--- config.mk ---
export PLATFORM = ihp-sg13g2
export DESIGN_NAME = alu_acc
export DESIGN_NICKNAME = d
export VERILOG_FILES = /design/src/rtl/alu_acc.sv
export SDC_FILE = /design/constraint.sdc
export NUM_CORES = 1
export LEC_CHECK = 0
export BUFFER_PORTS_ARGS = -buffer_cell sg13g2_buf_4
export CAP_MARGIN = 20
export CORE_MARGIN = 25
export CORE_UTILIZATION = 40
export CTS_BUF_LIST = sg13g2_buf_4 sg13g2_buf_8
export CTS_CLUSTER_DIAMETER = 40
export DETAILED_ROUTE_END_ITERATION = 7
export GPL_TIMING_DRIVEN = 0
export PLACE_DENSITY = 0.66
export SYNTH_ARGS = -nofsm -noshare
export SYNTH_HDL_FRONTEND = slang
export SYNTH_SLANG_ARGS = --single-unit
--- constraint.sdc ---
create_clock -name acc_clk -period 0.8 [get_ports acc_clk]
set_input_delay 0.08 -clock acc_clk [delete_from_list [all_inputs] [get_ports acc_clk]]
set_output_delay 0.08 -clock acc_clk [all_outputs]
set_load 0.05 [all_outputs]
--- src/rtl/alu_acc.sv ---
// alu_acc: accumulator/sequencer that feeds an external 8-bit ALU and writes its result back into A
//   acc_clk, acc_rst            clock, synchronous active-high reset
//   acc_bus_in, acc_ld_a        operand bus, load A when idle
//   acc_start, acc_op           start one operation (B from bus), op 0 add / 1 subtract
//   alu_bus, alu_cy             ALU result and carry/borrow, valid while alu_out=1
//   alu_a, alu_b                registers A and B to the ALU
//   alu_out, alu_cut            ALU result-drive enable, subtract select
//   acc_busy, acc_done          operation in progress, one-cycle completion strobe
//   acc_cf, acc_zf              carry and zero flags of the last completed operation
module alu_acc (
  input  logic       acc_clk,
  input  logic       acc_rst,
  input  logic [7:0] acc_bus_in,
  input  logic       acc_ld_a,
  input  logic       acc_start,
  input  logic       acc_op,
  input  logic [7:0] alu_bus,
  input  logic       alu_cy,
  output logic [7:0] alu_a,
  output logic [7:0] alu_b,
  output logic       alu_out,
  output logic       alu_cut,
  output logic       acc_busy,
  output logic       acc_done,
  output logic       acc_cf,
  output logic       acc_zf
);
  localparam logic [1:0] IDLE = 2'd0;
  localparam logic [1:0] EXEC = 2'd1;
  localparam logic [1:0] WB   = 2'd2;
  logic [1:0] state;
  logic       op;
  always_comb begin
    alu_out  = state == EXEC || state == WB;
    alu_cut  = alu_out & op;
    acc_busy = alu_out;
    acc_done = state == WB;
  end
  always_ff @(posedge acc_clk) begin
    if (acc_rst) begin
      state  <= IDLE;
      alu_a  <= 8'd0;
      alu_b  <= 8'd0;
      op     <= 1'b0;
      acc_cf <= 1'b0;
      acc_zf <= 1'b0;
    end else if (state == IDLE) begin
      if (acc_start) begin
        alu_b <= acc_bus_in;
        op    <= acc_op;
        state <= EXEC;
      end else if (acc_ld_a) alu_a <= acc_bus_in;
    end else if (state == EXEC) state <= WB;
    else begin
      // the unused encoding falls back to IDLE without touching A or the flags
      if (state == WB) begin
        alu_a  <= alu_bus;
        acc_cf <= alu_cy;
        acc_zf <= ~|alu_bus;
      end
      state <= IDLE;
    end
  end
endmodule

Word-level counts from Yosys, hierarchy flattened
Cells that the tools add are included.
Word-level totals
  flip-flop bits (word level): 21
  input bits: 22
Cells by class
  eq/ne operators: 6
  bitwise operators: 3
  reductions and logical operators: 8
  multiplexer cells: 8
Operators with widths (number)
  $mux 8: 5
  $ne 2x2->1 const B: 4
  $reduce_or 8->1: 1
  $mux 2: 3
  $reduce_and 4->1: 1
  $reduce_and 3->1: 1
  $eq 2x1->1 const B: 1
  $eq 2x2->1 const B: 1
  $logic_not 2->1: 1
  $not 1->1: 2
  $reduce_and 2->1: 1
  $reduce_bool 2->1: 1
  $and 1x1->1: 1
  $logic_not 1->1: 1
  $logic_or 1x1->1: 1

Longest topological paths before layout
  depth after elaboration: 4
  depth in mapped cells: 4

Least setup slack after synthesis
OpenSTA, ideal clock, no wires.
  kind: register to output
  start point: register state[0]
  end point: output port alu_cut
  buffers on the path: 1
  required time: 0.720 ns
  data arrival time: 0.968 ns
  stages on the path, launching flop included: 5
  path slack: -0.248 ns
  cell sequence: dfrbpq_1 -> nand2b_2 -> buf_2 -> nand2_1 -> and2_1
On the way
  longest elaborated chain between the ends: 3
  elaborated cells on any way between the ends: 4
  classes of those cells: eq/ne: 2; bitwise: 1; reduce/logical: 1
RTL lines
  start: declaration: RTL line 31  | logic [1:0] state;
  start signal: assignment: RTL line 41  | state <= IDLE;
  start signal: assignment: RTL line 51  | state <= EXEC;
  start signal: assignment: RTL line 53  | end else if (state == EXEC) state <= WB;
  $eq 2x1->1 / $eq 2x2->1 (equally long branches): RTL line 34  | alu_out = state == EXEC || state == WB;
  $logic_or 1x1->1 *: RTL line 34
  via acc_busy: RTL line 23  | output logic acc_busy,
  $and 1x1->1 *: RTL line 35  | alu_cut = alu_out & op;
  end: declaration: RTL line 22  | output logic alu_cut,
The timed path passes the listed nets; every way through them passes the cells marked *.

Final worst setup path
  start point: register state[0]
  end point: output port alu_cut
On the way
  longest elaborated chain between the ends: 3
  elaborated cells on any way between the ends: 4
  classes of those cells: eq/ne: 2; bitwise: 1; reduce/logical: 1
RTL lines (RTL line)
  $eq 2x1->1 / $eq 2x2->1 (equally long branches): 34
  $logic_or 1x1->1 *: 34
  $and 1x1->1 *: 35
Every way passes the cells marked *; elsewhere a longest branch is shown, timed or not.

==> summary.md <==
| Metric | Value |
|---|---|
| Seq pwr share | `around three fifths` |
| Clock-pin slew on the worst setup and hold paths | `0.04 ns` |
| Violated checks | `negative setup slack` |
| H-tree depth | `2` |
| DRC | `0` |
| Root Driver | `buf_4` |
| Ys Warns | `1` |
| Min-delay worst type | `input port to register` |
| First-pass GRT wire length | `approximately 7500 um` |
| Max IR drop VDD | `between 8 and 9 mV` |
| Req. time, crit path | `0.72 ns` |
| Int Pwr | `between 1.5 and 2 mW` |
| Metal3 routed WL | `around 2100 um` |
| Fillers | `approximately 210` |
| Core area | `between 4000 and 5000 um^2` |
| Worst setup path class | `register to primary output` |
| P&R area growth vs syn | `63.7%` |
| Die area | `13900 um^2` |
| Final Hold Viols | `0` |
| CTS tree | `done` |
| Initial Util | `around 43%` |
| Crit start category | `register` |
| Total GRT Usage | `approximately 5%` |
| Final ANT Viol Nets | `0` |
| DP Cell Count | `approximately 180` |
| TritonCTS sink count | `21` |
| CP endpoint kind | `primary output` |
| Placer Congestion | `roughly 0.5` |
| Max-cap violations | `0` |
| Largest net degree at the start of global routing | `9` |
| Post-Syn Instances | `between 100 and 150` |
| Worst Slack Setup Final | `-0.176 ns` |
| First-pass detailed-route iteration total | `4` |
| Place WS | `-0.179 ns` |
| Nets | `226` |
| Crit. Startpoint | `state[0]` |
| Grt ovf | `0` |
| Reg area | `between 1000 and 1500 um^2` |
| Cell Rows | `17` |
| Vias/cell | `~5.0` |
| Post-layout instance count excluding filler cells | `205` |
| Clock Power Share | `about a fifth` |
| Leakage | `approximately 110 nW` |
| WL Metal4 | `between 100 and 150 um` |
| CTS Buf Count | `5` |
| Die width | `118 um` |
| Multi-input gate area | `roughly 630 um^2` |
| Setup Viol. Count Final | `22` |
| Hold buffers post-CTS | `0` |
| Wl on Metal2 | `~2700 um` |
| Worst flop-to-flop path startpoint | `state[0]` |
| Worst skew pair latency | `roughly 0.19 ns` |
| Mapped Area | `1840 um^2` |
| Post-Syn Area per Cell | `16.4 um^2` |
| #FFs+latches synth | `21` |
| Share of cells above drive strength 1 | `around a third` |
| Per-cell routed wire length | `between 20 and 25 um` |
| Worst-path fanout max | `3` |
| Total wire length | `4860 um` |
| Arrival time at the worst endpoint | `approximately 0.9 ns` |
| Period utilisation layout | `122%` |
| Tapcells | `0` |
| Post-synth cell types | `22` |
| Final setup TNS | `-2.95 ns` |
| Min Tclk post-route | `~1 ns` |
| Register area share after synthesis | `56.0%` |
| Initial antenna violation count | `0` |
| Max Root-Sink Buffers | `2` |
| Layout Skew | `0.00287 ns` |
| Final design utilization | `between 60% and 70%` |
| PwrDens | `roughly 830 nW/um^2` |
| IO buf count | `43` |
| Slew Limit Fails | `0` |
| Ant. Diodes | `0` |
| Worst Tran Pin Value | `about 0.18 ns` |
| Status | `finished with violations` |
| Die Ht | `118 um` |
| Routed vias | `1030` |
| Max Fclk | `just over 1000 MHz` |
| Switching power | `between 500 and 600 uW` |
| Logic pwr share | `19.5%` |
| Hold WS | `between 0.04 and 0.05 ns` |
| Net Sw Frac | `between 20% and 30%` |
| Max_slew headroom | `a little over 90%` |
| RSZ-0062 raised after global routing | `yes` |
| Drt first-iter violations | `65` |
| Post-DP HPWL | `3970 um` |
| I/O Pins | `44` |
| Max-fanout violation count | `0` |
| Hold Crit Start | `acc_rst` |
| Vias in the first global route | `between 1000 and 1500` |
## final timing paths
check / end / slack [ns] / cells after the start
max: alu_cut / -0.18 / 6
min: acc_cf / 0.04 / 2
max reg2reg: alu_b[0] / -0.15 / 7
min reg2reg: acc_zf / 0.30 / 2
## power groups by stage
stage	logic (mW)	registers, mW	clock network, mW
final	0.485	1.52	0.483
after global routing	0.520	1.53	0.550
after CTS	0.479	1.52	0.503
after detailed placement	0.429	1.54	0
after global placement	0.414	1.54	0
after floorplan	0.142	1.63	0
## cell usage after synthesis
cell      instances  area, um^2
a21oi_1          10        90.7
or2_1             1        9.07
nor2_2            1        10.9
inv_1            19         103
and2_1            2        18.1
dfrbpq_1         21        1030
nand2b_2          1        14.5
tiehi             1        7.26
nor3_1            2        18.1
nand2b_1          1        9.07
nor2_1            2        14.5
buf_8             1        23.6
inv_2             1        7.26
nand2_1           4        29.0
buf_2             4        36.3
o21ai_1          19         172
a221oi_1          8         116
nand3_1           9        81.6
nor4_1            1        10.9
nand4_1           1        10.9
buf_1             2        14.5
nor2b_1           1        9.07
## cell families after synthesis
kind of cell / Yosys count / share of synthesized area (%)
buf+inv: 27 / 10.1
compound gates: 37 / 20.7
simple gates: 26 / 12.8
other cells: 1 / 0.395
flops: 21 / 56.0
## repair_timing
item,CTS,global route
pin swaps,10,8
setup endpoints to repair,21,24
setup buffers,12,4
endpoints found under the hold margin,0,0
gates resized for setup,19,2
## placed cells by master, fill, tap and decap left out, drive strengths merged, types with 3 or more instances in the layout
master | netlist | routed
nor2 | 3 | 3
dfrbpq | 21 | 21
buf | 7 | 77
tiehi | 1 | 21
a21oi | 10 | 10
inv | 20 | 23
o21ai | 19 | 19
nand3 | 9 | 9
nand2 | 4 | 4
a221oi | 8 | 8
## layout make-up
cell class | count | share of cell area [%]
clock inverter | 3 | 0.543
sequential | 21 | 34.3
clock buffer | 5 | 2.41
multi-input combinational | 63 | 20.9
buffer | 6 | 2.90
inverter | 20 | 3.74
timing repair buffer | 66 | 30.1
tie | 21 | 5.07
## metal layers
layer	up-vias	part of all wire (%)	global-route usage, %
Metal1	564	-	-
Metal2	445	55	12.9
Metal3	21	43	7.43
Metal4	0	2.3	0.302
Metal5	-	0	0
## state kept, by name, summed over array words and instances, names as in the netlist
signal,count
alu_b,8
op,1
alu_a,8
state,2
acc_zf,1
acc_cf,1
## critical path, cell delays in order, from the launching register on
cell,delay [ns]
dfrbpq_2,0.19
nand2b_2,0.12
buf_8,0.09
buf_16,0.07
nand2_2,0.04
and2_2,0.11
buf_8,0.09
## through the flow
step | area (um^2) | power [mW]
2_1_floorplan | 2010 | 1.77
3_3_place_gp | 2630 | 1.95
3_5_place_dp | 2680 | 1.97
4_1_cts | 2970 | 2.50
5_1_grt | 3010 | 2.60
6_report | 3010 | 2.49
Power figures use the tool's default switching activity.
